$ cat config.mk
export PLATFORM = asap7
export DESIGN_NAME = cordic_iter_ctrl_flat
export DESIGN_NICKNAME = d
export VERILOG_FILES = /design/src/rtl/cordic_pkg.sv /design/src/rtl/cordic_iter_ctrl_if.sv /design/src/rtl/cordic_iter_ctrl.sv /design/src/flat_wrapper.sv
export SDC_FILE = /design/constraint.sdc
export NUM_CORES = 1
export LEC_CHECK = 0
export BUFFER_PORTS_ARGS = -buffer_cell BUFx2_ASAP7_75t_R
export CAP_MARGIN = 20
export CORE_ASPECT_RATIO = 1.4
export CORE_MARGIN = 0.5
export CORE_UTILIZATION = 45
export CORNER = TC
export CTS_BUF_LIST = BUFx8_ASAP7_75t_R
export CTS_CLUSTER_DIAMETER = 15
export DETAILED_ROUTE_END_ITERATION = 16
export GPL_ROUTABILITY_DRIVEN = 0
export PLACE_DENSITY = 0.77
export SLEW_MARGIN = 40
export SYNTH_ARGS = -nofsm -noshare
export SYNTH_HDL_FRONTEND = slang
export SYNTH_SLANG_ARGS = --single-unit
$ cat constraint.sdc
# times in ps, capacitances in fF
create_clock -name clk -period 230 [get_ports clk]
set_input_delay 11.5 -clock clk [delete_from_list [all_inputs] [get_ports clk]]
set_output_delay 11.5 -clock clk [all_outputs]
set_load 2 [all_outputs]
$ cat src/rtl/cordic_pkg.sv
// rtl/cordic_pkg.sv - shared CORDIC constants and the iteration controller state type
//
// Contents:
//   CORDIC_WIDTH    data width of X/Y/Z (Q3.29 two's complement)
//   CORDIC_FRAC     fractional bits of the fixed-point format
//   CORDIC_ITER_W   width of the stage iteration_number input
//   CORDIC_MAX_ITER largest iteration count the stage's shift/atan table supports
//   cordic_state_e  controller FSM states
package cordic_pkg;

    localparam int CORDIC_WIDTH    = 32;
    localparam int CORDIC_FRAC     = 29;
    localparam int CORDIC_ITER_W   = 5;
    localparam int CORDIC_MAX_ITER = 21;

    typedef enum logic [1:0] {
        IDLE = 2'd0,
        RUN  = 2'd1,
        CAPT = 2'd2,
        DONE = 2'd3
    } cordic_state_e;

endpackage

$ cat src/rtl/cordic_iter_ctrl_if.sv
// rtl/cordic_iter_ctrl_if.sv - operand-in / result-out handshake bundle of the CORDIC iteration controller
//
// Signals:
//   in_valid, in_ready         operand handshake
//   x_init, y_init, z_init     operand set (WIDTH bits each)
//   out_valid, out_ready       result handshake
//   x_res, y_res, z_res        result vector (WIDTH bits each)
// Modports:
//   master  upstream/downstream side (offers operands, accepts results)
//   slave   the controller
interface cordic_iter_ctrl_if #(
    parameter int WIDTH = 32
);

    logic             in_valid;
    logic             in_ready;
    logic [WIDTH-1:0] x_init;
    logic [WIDTH-1:0] y_init;
    logic [WIDTH-1:0] z_init;

    logic             out_valid;
    logic             out_ready;
    logic [WIDTH-1:0] x_res;
    logic [WIDTH-1:0] y_res;
    logic [WIDTH-1:0] z_res;

    modport master (
        output in_valid, x_init, y_init, z_init, out_ready,
        input  in_ready, out_valid, x_res, y_res, z_res
    );

    modport slave (
        input  in_valid, x_init, y_init, z_init, out_ready,
        output in_ready, out_valid, x_res, y_res, z_res
    );

endinterface

$ cat src/rtl/cordic_iter_ctrl.sv
// rtl/cordic_iter_ctrl.sv - iteration sequencer wrapped around a free-running single-stage CORDIC datapath
//
// Ports:
//   clk, rst_n                  rising-edge clock (shared with the stage), async active-low reset
//   bus (slave)                 operand in_valid/in_ready + x/y/z_init, result out_valid/out_ready + x/y/z_res
//   stg_x_in/stg_y_in/stg_z_in  vector fed to the stage (operands on pass 0, stage feedback afterwards)
//   stg_iter                    iteration_number driven to the stage
//   stg_x_out/..._out           registered vector returned by the stage
//   busy                        an operation is iterating or being captured
module cordic_iter_ctrl
    import cordic_pkg::*;
#(
    parameter int WIDTH    = CORDIC_WIDTH,
    parameter int NUM_ITER = 16,
    parameter int ITER_W   = CORDIC_ITER_W
) (
    input  logic              clk,
    input  logic              rst_n,
    cordic_iter_ctrl_if.slave bus,
    output logic [WIDTH-1:0]  stg_x_in,
    output logic [WIDTH-1:0]  stg_y_in,
    output logic [WIDTH-1:0]  stg_z_in,
    output logic [ITER_W-1:0] stg_iter,
    input  logic [WIDTH-1:0]  stg_x_out,
    input  logic [WIDTH-1:0]  stg_y_out,
    input  logic [WIDTH-1:0]  stg_z_out,
    output logic              busy
);

    // The stage's angle table only covers CORDIC_MAX_ITER entries, and the
    // counter must be able to hold the last iteration index.
    generate
        if (NUM_ITER < 1 || NUM_ITER > CORDIC_MAX_ITER) begin : g_bad_num_iter
            $error("cordic_iter_ctrl: NUM_ITER must be in 1..%0d", CORDIC_MAX_ITER);
        end
        if ((NUM_ITER - 1) >= (1 << ITER_W)) begin : g_bad_iter_w
            $error("cordic_iter_ctrl: ITER_W too narrow for NUM_ITER");
        end
        if (WIDTH < CORDIC_FRAC + 3) begin : g_bad_width
            $error("cordic_iter_ctrl: WIDTH cannot hold the Q3.%0d format", CORDIC_FRAC);
        end
    endgenerate

    localparam logic [ITER_W-1:0] LAST_ITER = ITER_W'(NUM_ITER - 1);

    cordic_state_e     state_q;
    cordic_state_e     state_d;
    logic [ITER_W-1:0] iter_q;
    logic [WIDTH-1:0]  op_x_q, op_y_q, op_z_q;
    logic [WIDTH-1:0]  res_x_q, res_y_q, res_z_q;
    logic              last_iter;
    logic              use_feedback;

    assign last_iter = (iter_q == LAST_ITER);

    always_ff @(posedge clk or negedge rst_n) begin
        if (!rst_n) begin
            state_q <= IDLE;
        end else begin
            state_q <= state_d;
        end
    end

    always_comb begin
        state_d       = state_q;
        bus.in_ready  = 1'b0;
        bus.out_valid = 1'b0;
        busy          = 1'b0;
        stg_iter      = '0;
        use_feedback  = 1'b0;
        case (state_q)
            IDLE: begin
                bus.in_ready = 1'b1;
                if (bus.in_valid) begin
                    state_d = RUN;
                end
            end
            RUN: begin
                busy     = 1'b1;
                stg_iter = iter_q;
                // Pass 0 consumes the loaded operands; every later pass
                // recirculates the stage's own registered output.
                use_feedback = (iter_q != '0);
                if (last_iter) begin
                    state_d = CAPT;
                end
            end
            CAPT: begin
                busy         = 1'b1;
                use_feedback = 1'b1;
                state_d      = DONE;
            end
            DONE: begin
                bus.out_valid = 1'b1;
                if (bus.out_ready) begin
                    state_d = IDLE;
                end
            end
            default: begin
                state_d = IDLE;
            end
        endcase
    end

    assign stg_x_in = use_feedback ? stg_x_out : op_x_q;
    assign stg_y_in = use_feedback ? stg_y_out : op_y_q;
    assign stg_z_in = use_feedback ? stg_z_out : op_z_q;

    always_ff @(posedge clk or negedge rst_n) begin
        if (!rst_n) begin
            iter_q  <= '0;
            op_x_q  <= '0;
            op_y_q  <= '0;
            op_z_q  <= '0;
            res_x_q <= '0;
            res_y_q <= '0;
            res_z_q <= '0;
        end else begin
            case (state_q)
                IDLE: begin
                    if (bus.in_valid) begin
                        op_x_q <= bus.x_init;
                        op_y_q <= bus.y_init;
                        op_z_q <= bus.z_init;
                        iter_q <= '0;
                    end
                end
                RUN: begin
                    iter_q <= last_iter ? '0 : iter_q + 1'b1;
                end
                CAPT: begin
                    // The stage now holds the result of the final pass.
                    res_x_q <= stg_x_out;
                    res_y_q <= stg_y_out;
                    res_z_q <= stg_z_out;
                end
                default: begin
                end
            endcase
        end
    end

    assign bus.x_res = res_x_q;
    assign bus.y_res = res_y_q;
    assign bus.z_res = res_z_q;

endmodule

$ cat src/flat_wrapper.sv
// flat-port wrapper written by rule: the top's interface ports become plain ports
module cordic_iter_ctrl_flat import cordic_pkg::*;
#(
    parameter int WIDTH    = CORDIC_WIDTH,
    parameter int NUM_ITER = 16,
    parameter int ITER_W   = CORDIC_ITER_W
)
  (clk, rst_n, stg_x_in, stg_y_in, stg_z_in, stg_iter, stg_x_out, stg_y_out, stg_z_out, busy, bus_in_valid, bus_x_init, bus_y_init, bus_z_init, bus_out_ready, bus_in_ready, bus_out_valid, bus_x_res, bus_y_res, bus_z_res);
  cordic_iter_ctrl_if #(.WIDTH(WIDTH)) bus_i ();
  input  logic clk;
  input  logic rst_n;
  output logic [WIDTH-1:0] stg_x_in;
  output logic [WIDTH-1:0] stg_y_in;
  output logic [WIDTH-1:0] stg_z_in;
  output logic [ITER_W-1:0] stg_iter;
  input  logic [WIDTH-1:0] stg_x_out;
  input  logic [WIDTH-1:0] stg_y_out;
  input  logic [WIDTH-1:0] stg_z_out;
  output logic busy;
  input wire logic [$bits(bus_i.in_valid)-1:0] bus_in_valid;
  input wire logic [$bits(bus_i.x_init)-1:0] bus_x_init;
  input wire logic [$bits(bus_i.y_init)-1:0] bus_y_init;
  input wire logic [$bits(bus_i.z_init)-1:0] bus_z_init;
  input wire logic [$bits(bus_i.out_ready)-1:0] bus_out_ready;
  output wire logic [$bits(bus_i.in_ready)-1:0] bus_in_ready;
  output wire logic [$bits(bus_i.out_valid)-1:0] bus_out_valid;
  output wire logic [$bits(bus_i.x_res)-1:0] bus_x_res;
  output wire logic [$bits(bus_i.y_res)-1:0] bus_y_res;
  output wire logic [$bits(bus_i.z_res)-1:0] bus_z_res;
  assign bus_i.in_valid = bus_in_valid;
  assign bus_i.x_init = bus_x_init;
  assign bus_i.y_init = bus_y_init;
  assign bus_i.z_init = bus_z_init;
  assign bus_i.out_ready = bus_out_ready;
  assign bus_in_ready = bus_i.in_ready;
  assign bus_out_valid = bus_i.out_valid;
  assign bus_x_res = bus_i.x_res;
  assign bus_y_res = bus_i.y_res;
  assign bus_z_res = bus_i.z_res;
  cordic_iter_ctrl #(.WIDTH(WIDTH), .NUM_ITER(NUM_ITER), .ITER_W(ITER_W)) u_core (.clk(clk), .rst_n(rst_n), .bus(bus_i), .stg_x_in(stg_x_in), .stg_y_in(stg_y_in), .stg_z_in(stg_z_in), .stg_iter(stg_iter), .stg_x_out(stg_x_out), .stg_y_out(stg_y_out), .stg_z_out(stg_z_out), .busy(busy));
endmodule
# After elaboration in Yosys (flattened, before gate mapping)
# Cells that the tools add are included.
[classes]
add_sub_neg = 1
n_eq_ne = 7
muxes = 15
reduce_logical = 7
[op_table]
columns = ["op", "n"]
rows = [
  ["$mux W32", 3],
  ["$mux W5", 3],
  ["$pmux W5 S2", 1],
  ["$pmux W2 S4", 1],
  ["$mux W2", 3],
  ["$add A5 B1 Y5 const B", 1],
  ["$eq A5 B4 Y1 const B", 1],
  ["$reduce_bool A5 Y1", 1],
  ["$eq A2 B2 Y1 const B", 2],
  ["$ne A2 B2 Y1 const B", 2],
  ["$reduce_and A2 Y1", 2],
  ["$mux W1", 3],
  ["$reduce_and A3 Y1", 1],
  ["$eq A2 B1 Y1 const B", 1],
  ["$logic_not A2 Y1", 1],
  ["$ne A2 B1 Y1 const B", 1],
  ["$pmux W1 S2", 1],
  ["$reduce_bool A2 Y1", 1],
  ["$reduce_or A2 Y1", 1],
]
[totals]
regBits = 199
in_bits = 196
wordCells = 38

# Logic depth before layout (Yosys ltp)
# Gate-level depths: netlist (run 1).
[depth]
depth_word = 3
ltp_mapped = 7
depth_no_buf = 4

# Worst setup path after synthesis (run 1)
# OpenSTA, ideal clock, no wires.
[synth_timing]
path_type = "reg-to-output"
from = "register u_core.iter_q[3]"
to = "output stg_x_in[17]"
t_arrival_ps = 241.5
setup_slack_ps = -23.0
stages_incl_launch_ff = 8
n_path_buf = 3
cell_sequence = "DFFASRHQNx1 -> AND2x2 -> OA211x2 -> BUFx6f -> BUFx12f -> BUFx6f -> OR3x1 -> OA21x2"
[synth_via]
elab_chain_len = 3
[synth_rtl]
columns = ["element", "line_no", "source"]
rows = [
  ["start, declared", "cordic_iter_ctrl.sv:48", "logic [ITER_W-1:0] iter_q;"],
  ["start signal, assigned", "cordic_iter_ctrl.sv:129", "iter_q <= last_iter ? '0 : iter_q + 1'b1;"],
  ["$reduce_bool A5 Y1", "cordic_iter_ctrl.sv:83", "use_feedback = (iter_q != '0);"],
  ["$pmux W1 S2", "cordic_iter_ctrl.sv:71", "case (state_q)"],
  ["$mux W32", "cordic_iter_ctrl.sv:105", "assign stg_x_in = use_feedback ? stg_x_out : op_x_q;"],
  ["end, declared", "flat_wrapper.sv:12", "output logic [WIDTH-1:0] stg_x_in;"],
]
# Every way passes these cells.

# Worst setup path in the final report (run 1)
[layout_timing]
from = "register u_core.iter_q[0]"
to = "output stg_x_in[16]"
# Same word-level chain as after synthesis.

==> results of run 1 <==
==> worst paths after layout <==
kind                                     start              endpoint  slack, ps  depth (start not counted)
setup / recovery              u_core.iter_q[0]          stg_x_in[16]       -126                          7
hold / removal                           rst_n  u_core.bus.z_res[19]          3                          4
setup reg to reg             u_core.state_q[0]     u_core.op_y_q[27]        -40                          7
hold reg to reg            u_core.bus.y_res[8]   u_core.bus.y_res[8]         76                          2
max in group asynchronous                rst_n   u_core.bus.z_res[3]        149                          4
min in group clk                  stg_x_out[8]   u_core.bus.x_res[8]          4                          4
==> worst max-delay path, delay by kind of cell (launching register included) <==
family | cells | cell delay (ps)
buffers and inverters | 3 | 71
flip-flops | 1 | 68
AO/OA/AOI/OAI | 2 | 70
AND/OR/NAND/NOR | 2 | 58
==> state kept, by name, summed over array words and instances, names as in the netlist <==
name,cells
u_core.iter_q,5
u_core.op_y_q,32
u_core.state_q,2
u_core.bus.z_res,32
u_core.op_z_q,32
u_core.op_x_q,32
u_core.bus.x_res,32
u_core.bus.y_res,32
==> Yosys cell counts <==
| master | count |
|---|---|
| BUFx12f | 1 |
| XNOR2x2 | 1 |
| AND3x1 | 7 |
| NOR2x1 | 198 |
| BUFx6f | 11 |
| OR3x1 | 98 |
| DFFASRHQNx1 | 199 |
| NAND2x1 | 2 |
| BUFx3 | 5 |
| AND2x2 | 2 |
| AOI22x1 | 2 |
| OA211x2 | 3 |
| BUFx2 | 59 |
| INVx1 | 198 |
| TIEHIx1 | 1 |
| OAI21x1 | 3 |
| AO21x1 | 193 |
| OA21x2 | 98 |
| OR4x1 | 2 |
| NOR2x2 | 1 |
==> layout make-up <==
type / count / area share (%)
Tie cell: 199 / 3.36
Inverter: 198 / 3.35
Clock inverter: 9 / 0.236
Sequential cell: 199 / 29.1
Timing Repair Buffer: 1090 / 37.1
Clock buffer: 22 / 1.49
Multi-Input combinational cell: 610 / 23.6
Tap cell: 156 / 1.76
==> timing repair <==
action / in CTS / in global routing
pin swaps: 13 / 36
setup buffers: 16 / 9
resized for setup: 263 / 98
gates cloned: 22 / 10
setup endpoints to repair: 295 / 299
hold buffers: 380 / 193
hold endpoints to repair: 243 / 184
==> per-layer routing <==
layer  track usage [%]  vias to the layer above  wire (microns)
M1                   -                     5663               -
M2                30.2                     8624            1490
M3                36.0                     1920            3270
M4                4.01                      421             794
M5                5.69                        9             407
M6                   0                        6               4
M7                   0                        -               5
==> logic make-up after synthesis <==
group	count (synthesis)	share of synthesized area, %
buf+inv	274	10.5
flops	199	51.7
compound gates	299	19.1
other cells	1	0.0300
simple gates	310	18.6
xor+xnor	1	0.110
==> stage by stage <==
stage / setup slack, ps / power (mW) / setup TNS [ps] / hold slack (ps)
after floorplan: -23.0 / 4.89 / -1664 / -9.66
after global placement: -39.4 / 6.00 / -5214 / 27.4
after detailed placement: -43.4 / 6.04 / -5779 / 28.1
after CTS: -114 / 7.56 / -13433 / -33.9
after global routing: -133 / 8.47 / -17540 / -1.24
final: -126 / 8.31 / -15999 / 3.35
==> power breakdown <==
part | internal [mW] | switching (mW)
Clock | 0.336 | 0.360
Sequential | 1.68 | 0.503
Combinational | 3.03 | 2.40
==> results_dict.tcl, run 1 <==
set metrics [dict create \
    status "finished, violations left" \
    violations "negative setup slack" \
    finClkSkew_ps 6.93 \
    ios 396 \
    area.growth.synth_to_final_pct 77.4 \
    place_hpwl_microns 2860 \
    crit_type "register to primary output" \
    peakVddDrop_v 0.0167 \
    seq_area_frac_synth_pct 51.7 \
    drt_first_pass_iters 4 \
    rsz0062_at_grt "yes" \
    max_slew_margin_pct 47.8 \
    coreArea_sq_um 320 \
    dpl.cell_count 1825 \
    portBuffers 395 \
    final_common_cell "BUFx2" \
    num_rows 78 \
    fin_crit_ps 356 \
    final_util_pct 81.1 \
    die_h_microns 22.3 \
    layout.nets 2511 \
    cpMostUsedCell "BUFx12f" \
    end_kind "primary output" \
    ys_types 20 \
    final-setup-viol-count 300 \
    final_cell_area_sq_um 259 \
    ys_seq_elements 199 \
    syn-instance-count 1084 \
    dpl_cell_area_sq_um 190 \
    final_layout_size_suffix_gt1_share_pct 56.9 \
    path_max_fanout 19 \
    startpoint_type "register" \
    cts_sinks 199 \
    grt_pass1_vias 14200 \
    setup_ws_ps -126 \
    multiInputGateArea_sq_um 61.2 \
    ff_latch_area_sq_um 75.4 \
    finalNonFillerCells 2483 \
    grt_pass1_wl_microns 7230 \
    drv_slew 0 \
    worstMarginPinSlew_ps 167 \
    p_leak_nw 219 \
    synth_area_leaders "DFFASRHQNx1 52%, NOR2x1 12%, AO21x1 12%, OA21x2 6.9%, INVx1 5.9%" \
    cp_data_required_time_ps 219 \
    cellPowerDensity_mw_per_mm2 32100 \
    drt_iter0_drc 441 \
    yosysWarningCount 1 \
    tritoncts "built" \
    slowest_stage "DFFASRHQNx1" \
    wl_per_cell_microns 2.40 \
    antenna_cells 0 \
    path_cells "AND3x1 > OA211x2 > BUFx12f > BUFx12f > OR3x1 > OA21x2 > BUFx3" \
    die_x_microns 16.2 \
    synth_top_cell_by_area "DFFASRHQNx1" \
    drc 0 \
    netlist_area_sq_um 146 \
    final_cell_mix "883 x BUFx2, 199 x INVx1, 199 x DFFASRHQNx1, 199 x TIEHIx1, 193 x AO21x1" \
    syn_area_per_cell_sq_um 0.135 \
    period_share_pct 155 \
    postRouteAntennaNets 0 \
    cts_buffers 17 \
    initial_core_util_pct 45.7 \
    timing_hold_violations_final 0 \
    cts_buffer_depth 2 \
    clock_latency_ps 68 \
    path_clk_slew_ps 21 \
    fillCellCount 932 \
    maxCapViolations 0 \
    die_area_sq_um 362 \
    grt_max_degree 46 \
    hp-class "input pin to async pin" \
    cp.arrival_ps 344 \
    fmax_mhz 2810 \
    yosysTopAreaCellShare_pct 51.7 \
    grt_overflow 0 \
    cts_root_buffer "BUFx8" \
    dr_total_vias 16600 \
    htreeDepth 4 \
    vias_per_cell 6.70 \
    critPathMaxStageDelay_ps 68 \
    routed_wl_microns 5970 \
    grt_usage_pct 15.7 \
]
Power figures use the tool's default switching activity.
==> run 2: changes to the inputs <==
==> constraint.sdc (replaced) <==
# times in ps, capacitances in fF
create_clock -name clk -period 230 [get_ports clk]
set_input_delay 69 -clock clk [delete_from_list [all_inputs] [get_ports clk]]
set_output_delay 69 -clock clk [all_outputs]
set_load 2 [all_outputs]
==> run 2 against run 1 <==
The flow still finishes with violations (negative setup slack). Global-route usage fell by 2.8 points. Cell area fell by 16%. Maximum frequency fell by 13%. Flip-flop and latch count did not move. First-iteration DRC count fell by 42%. Largest power group unchanged.
==> results_dict.tcl, run 2 (synthesis gave the netlist of run 1 again) <==
set metrics [dict create \
    worstMarginPinSlew_ps 98.8 \
    setup_ws_ps -177 \
    final_layout_size_suffix_gt1_share_pct 42.2 \
    layout.nets 1937 \
    cp_data_required_time_ps 161 \
    end_kind "primary output" \
    finalPower_mw 7.79 \
    crit_type "register to primary output" \
    final_cell_mix "308 x BUFx2, 199 x DFFASRHQNx1, 199 x TIEHIx1, 195 x INVx1, 193 x AO21x1" \
    antenna_cells 0 \
    path_max_fanout 23 \
    grt_pass1_wl_microns 5930 \
    wl_per_cell_microns 2.10 \
    fin_crit_ps 407 \
    cp_top_family "buffers and inverters" \
    status "finished, violations left" \
    maxCapViolations 0 \
    final_cell_area_sq_um 216 \
    num_rows 78 \
    fmax_mhz 2460 \
    cts_root_buffer "BUFx8" \
    rsz0062_at_grt "yes" \
    path_clk_slew_ps 21 \
    drt_iter0_drc 255 \
    portBuffers 395 \
    finClkSkew_ps 5.04 \
    grt_pass1_vias 11600 \
    clock_latency_ps 66 \
    final_common_cell "BUFx2" \
    slowest_stage "DFFASRHQNx1" \
    crit_buf_inv 3 \
    drt_first_pass_iters 4 \
    die_h_microns 22.3 \
    tritoncts "built" \
    routed_wl_microns 4020 \
    hp-class "input pin to async pin" \
    path_cells "AND2x2 > OA211x2 > BUFx6f > BUFx16f > OR3x1 > OA21x2 > BUFx3" \
    final-setup-viol-count 397 \
    period_share_pct 177 \
    cts_buffers 17 \
    htreeDepth 4 \
    cts_sinks 199 \
    drv_slew 0 \
    grt_usage_pct 12.9 \
    critPathMaxStageDelay_ps 64 \
    grt_overflow 0 \
    timing_hold_violations_final 0 \
    dpl_cell_area_sq_um 190 \
    place_hpwl_microns 2850 \
    cts_buffer_depth 2 \
    startpoint_type "register" \
    vias_per_cell 6.43 \
    max_slew_margin_pct 69.1 \
    cp.arrival_ps 338 \
    grt_max_degree 47 \
    ios 396 \
    p_leak_nw 178 \
    violations "negative setup slack" \
    area.growth.synth_to_final_pct 48.3 \
    peakVddDrop_v 0.0149 \
    drc 0 \
    coreArea_sq_um 320 \
    dr_total_vias 12300 \
    tns_ps -27329 \
    die_area_sq_um 362 \
    die_x_microns 16.2 \
    initial_core_util_pct 45.7 \
    preCtsSetupSlack_ps -94.9 \
    postRouteAntennaNets 0 \
    cellPowerDensity_mw_per_mm2 36000 \
]
-- run 2: changes by cell type in the layout (fill, tap and decap cells not counted), moves of 6 or more --
cell / before / now
BUFx4f: 14 / 5
NOR2x1: 100 / 116
BUFx2: 883 / 308
BUFx3: 78 / 84
BUFx6f: 57 / 67
BUFx12f: 51 / 35
NOR2x2: 99 / 83
-- run 2: final timing paths --
kind / start / to / slack (ps) / cells after the start
worst max-delay path: u_core.iter_q[4] / stg_z_in[4] / -177 / 7
worst min-delay path: rst_n / u_core.bus.z_res[8] / 6 / 1
worst max register to register: u_core.state_q[1] / u_core.op_y_q[31] / -65 / 9
worst min register to register: u_core.bus.z_res[14] / u_core.bus.z_res[14] / 75 / 2
max in group asynchronous: rst_n / u_core.op_y_q[1] / 135 / 2
min in group clk: bus_out_ready / u_core.state_q[0] / 13 / 2
-- run 2: metrics by stage --
step                instances  hold slack, ps  util (%)
finish                   1910            5.86      67.7
global route             1910            1.88      67.7
floorplan                1282            47.8         -
detailed placement       1818            75.1      59.5
global placement         1818            73.0      59.5
CTS                      1882            5.46      64.3
-- run 2: worst reg2reg max path, stage delays in order (launching register included) --
cell and delay (ps):
DFFASRHQNx1 71, BUFx3 30, BUFx6f 23, BUFx6f 20
AND3x4 30, BUFx6f 24, BUFx12f 19, BUFx12f 30
NOR2x1 14, AO21x1 17
-- run 2: area by class of cell --
| cell class | count | area, sq um |
|---|---|---|
| fill | 1529 | 103 |
| clock inverter | 15 | 1.68 |
| sequential | 199 | 75.4 |
| timing repair buffer | 516 | 54.0 |
| tap | 156 | 4.55 |
| clock buffer | 17 | 2.97 |
| multi-input combinational | 610 | 60.4 |
| tie | 199 | 8.70 |
| inverter | 198 | 8.73 |
-- run 2: what timing repair did --
item,CTS,global route
endpoints found under the setup margin,388,397
gates cloned,22,11
hold endpoints to repair,0,0
hold buffers,0,0
pin swaps,10,51
setup buffers,10,22
resized for setup,120,196
-- run 2: power by group --
group / switching (mW) / internal (mW)
Sequential: 0.441 / 1.68
Combinational: 2.12 / 2.88
Clock: 0.380 / 0.281
-- run 2: layer usage --
layer / up-vias / global-route usage [%] / wire length, microns
M1: 4516 / - / -
M2: 6498 / 26.3 / 1230
M3: 1006 / 26.6 / 2040
M4: 258 / 5.02 / 500
M5: 2 / 5.35 / 245
M6: 2 / 0 / 0
M7: - / 0 / 0
==> run 3: changes to the inputs <==
ABC_AREA = 1   (was not set)
PLACE_DENSITY = 0.76   (was 0.77)
==> run 3 against run 2 <==
The run still ends with negative setup slack unresolved. Clock skew is 0.95 ps lower. Largest cell class unchanged. Critical path depth is 2 higher. Synthesized cell count is 9.8% higher. Synthesized area is 6.7% higher. Largest power group unchanged. Power grew 9.0%. Worst setup slack improved by 7.3 ps.
==> results_dict.tcl, run 3 <==
set metrics [dict create \
    layout.nets 2070 \
    maxCapViolations 0 \
    postRouteAntennaNets 0 \
    drt_iter0_drc 207 \
    tns_ps -26520 \
    startpoint_type "register" \
    coreArea_sq_um 342 \
    holdBufCountCts 0 \
    cp_data_required_time_ps 161 \
    final_layout_size_suffix_gt1_share_pct 37.2 \
    tritoncts "built" \
    ff2ff_setup_slack_ps -68 \
    dpl.cell_count 1946 \
    syn_area_per_cell_sq_um 0.131 \
    finClkSkew_ps 4.10 \
    hp-class "input pin to async pin" \
    p_leak_nw 174 \
    synth_top_cell_by_area "DFFASRHQNx1" \
    htreeDepth 4 \
    yosysTopAreaCellShare_pct 48.4 \
    path_cells "BUFx3 > NOR2x2 > NOR2x2 > NOR2x2 > BUFx6f > BUFx6f > NAND2x1 > NAND2x1 > BUFx2" \
    worstSetupStartpoint "u_core.state_q[1]" \
    status "finished, violations left" \
    ios 396 \
    portBuffers 395 \
    violations "negative setup slack" \
    synthArstFlopShare_pct 100 \
    peakVddDrop_v 0.0200 \
    worstMarginPinSlew_ps 119 \
    die_x_microns 16.7 \
    preCtsSetupSlack_ps -105 \
    cts_root_buffer "BUFx8" \
    cp.arrival_ps 330 \
    ff_latch_area_sq_um 75.4 \
    fmax_mhz 2500 \
    period_share_pct 174 \
    cts_buffer_depth 2 \
    grt_pass1_vias 11800 \
    rr_startpoint "u_core.state_q[1]" \
    path_clk_slew_ps 22 \
    place_hpwl_microns 2910 \
    crit_type "register to primary output" \
    area.growth.synth_to_final_pct 47.6 \
    synth_ff_type "DFFASRHQNx1" \
    finalPower_mw 8.49 \
    initial_core_util_pct 45.5 \
    die_h_microns 23.0 \
    drv_slew 0 \
    synth_area_leaders "DFFASRHQNx1 48%, NAND2x1 11%, NOR2x1 11%, AO21x1 11%, OAI21x1 7.5%" \
    vias_per_cell 6.19 \
    seq_area_frac_synth_pct 48.4 \
    end_kind "primary output" \
    multiInputGateArea_sq_um 72.8 \
    netlist_area_sq_um 156 \
    yosysWarningCount 1 \
    cts_buffers 17 \
    r2r_cells 9 \
    setup_ws_ps -169 \
    max_slew_margin_pct 62.9 \
    final_cell_mix "342 x BUFx2, 199 x INVx1, 199 x DFFASRHQNx1, 199 x TIEHIx1, 195 x AO21x1" \
    antenna_cells 0 \
    cpMostUsedCell "NOR2x2" \
    grt_usage_pct 12.2 \
    num_rows 81 \
    fin_crit_ps 399 \
    drt_first_pass_iters 3 \
    ys_types 19 \
    timing_hold_violations_final 0 \
    drc 0 \
    ys_seq_elements 199 \
    cellPowerDensity_mw_per_mm2 37000 \
    clock_latency_ps 66 \
    syn-instance-count 1190 \
    wl_per_cell_microns 2.06 \
    r2r-end "u_core.op_x_q[4]" \
    finalNonFillerCells 2048 \
    final-setup-viol-count 394 \
    final_common_cell "BUFx2" \
    slowest_stage "DFFASRHQNx1" \
    rsz0062_at_grt "yes" \
    fillCellCount 1660 \
    grt_max_degree 91 \
    cts_sinks 199 \
    synthTopCellsByCount "202 x INVx1, 202 x NAND2x1, 201 x NOR2x1" \
    dr_total_vias 12700 \
    grt_overflow 0 \
    routed_wl_microns 4220 \
    path_max_fanout 7 \
    grt_pass1_wl_microns 5980 \
    die_area_sq_um 385 \
    critPathMaxStageDelay_ps 76 \
]
-- run 3: layer usage --
metal	vias up	wire length (microns)	global-route usage, %
M1	4778	-	-
M2	6708	1310	25.0
M3	942	2170	25.2
M4	248	470	4.44
M5	2	270	5.55
M6	0	1	0
M7	-	0	0
-- run 3: cells by family (layout without fill, tap and decap cells) --
kind of cell / after synthesis / in the layout / synth area share, %
DFF: 199 / 199 / 48.4
AOI/OAI and AO/OA: 301 / 301 / 18.9
xor gates and xnor gates: 1 / 1 / 0.103
and+or+nand+nor: 410 / 410 / 23.2
other: 1 / 199 / 0.0281
buffers and inverters: 278 / 776 / 9.33
-- run 3: critical path, delay by kind of cell, from the launching register on --
family	cells	cell delay (ps)
buffers and inverters	4	106
and+or+nand+nor	5	73
DFF	1	76
-- run 3: final cells by class --
| cell class | count | share of cell area (%) |
|---|---|---|
| tie | 199 | 3.79 |
| clock inverter | 13 | 0.780 |
| sequential | 199 | 32.8 |
| timing repair buffer | 541 | 23.6 |
| multi-input combinational | 712 | 31.7 |
| inverter | 204 | 3.93 |
| clock buffer | 18 | 1.37 |
| tap | 162 | 2.06 |
-- run 3: how the worst max path moves through the flow --
stage,end,slack (ps),depth (start not counted)
3_3_place_gp,stg_z_in[9],-102,9
5_1_grt,stg_y_in[21],-183,9
6_report,stg_y_in[21],-169,9
4_1_cts,stg_y_in[19],-166,9
2_1_floorplan,stg_x_in[0],-102,9
3_5_place_dp,stg_z_in[9],-105,9
-- run 3: report_power, final --
part           internal (mW)  switching (mW)  leakage (nW)
combinational           2.75            2.88           134
sequential              1.73           0.458          34.0
clock                  0.294           0.380          5.67
-- run 3: timing repair --
action / 4_1_cts / 5_1_grt
endpoints found under the setup margin: 394 / 394
gates cloned: 7 / 35
setup buffers: 10 / 22
gates resized for setup: 126 / 179
pin swaps: 10 / 14
-- run 3: through the flow --
| stage | util, % | hold slack (ps) | area, sq um |
|---|---|---|---|
| 2_1_floorplan | - | 47.8 | 165 |
| 3_3_place_gp | 58.7 | 73.8 | 201 |
| 3_5_place_dp | 58.7 | 75.2 | 201 |
| 4_1_cts | 62.3 | 4.49 | 213 |
| 5_1_grt | 67.1 | 3.09 | 230 |
| 6_report | 67.1 | 5.90 | 230 |
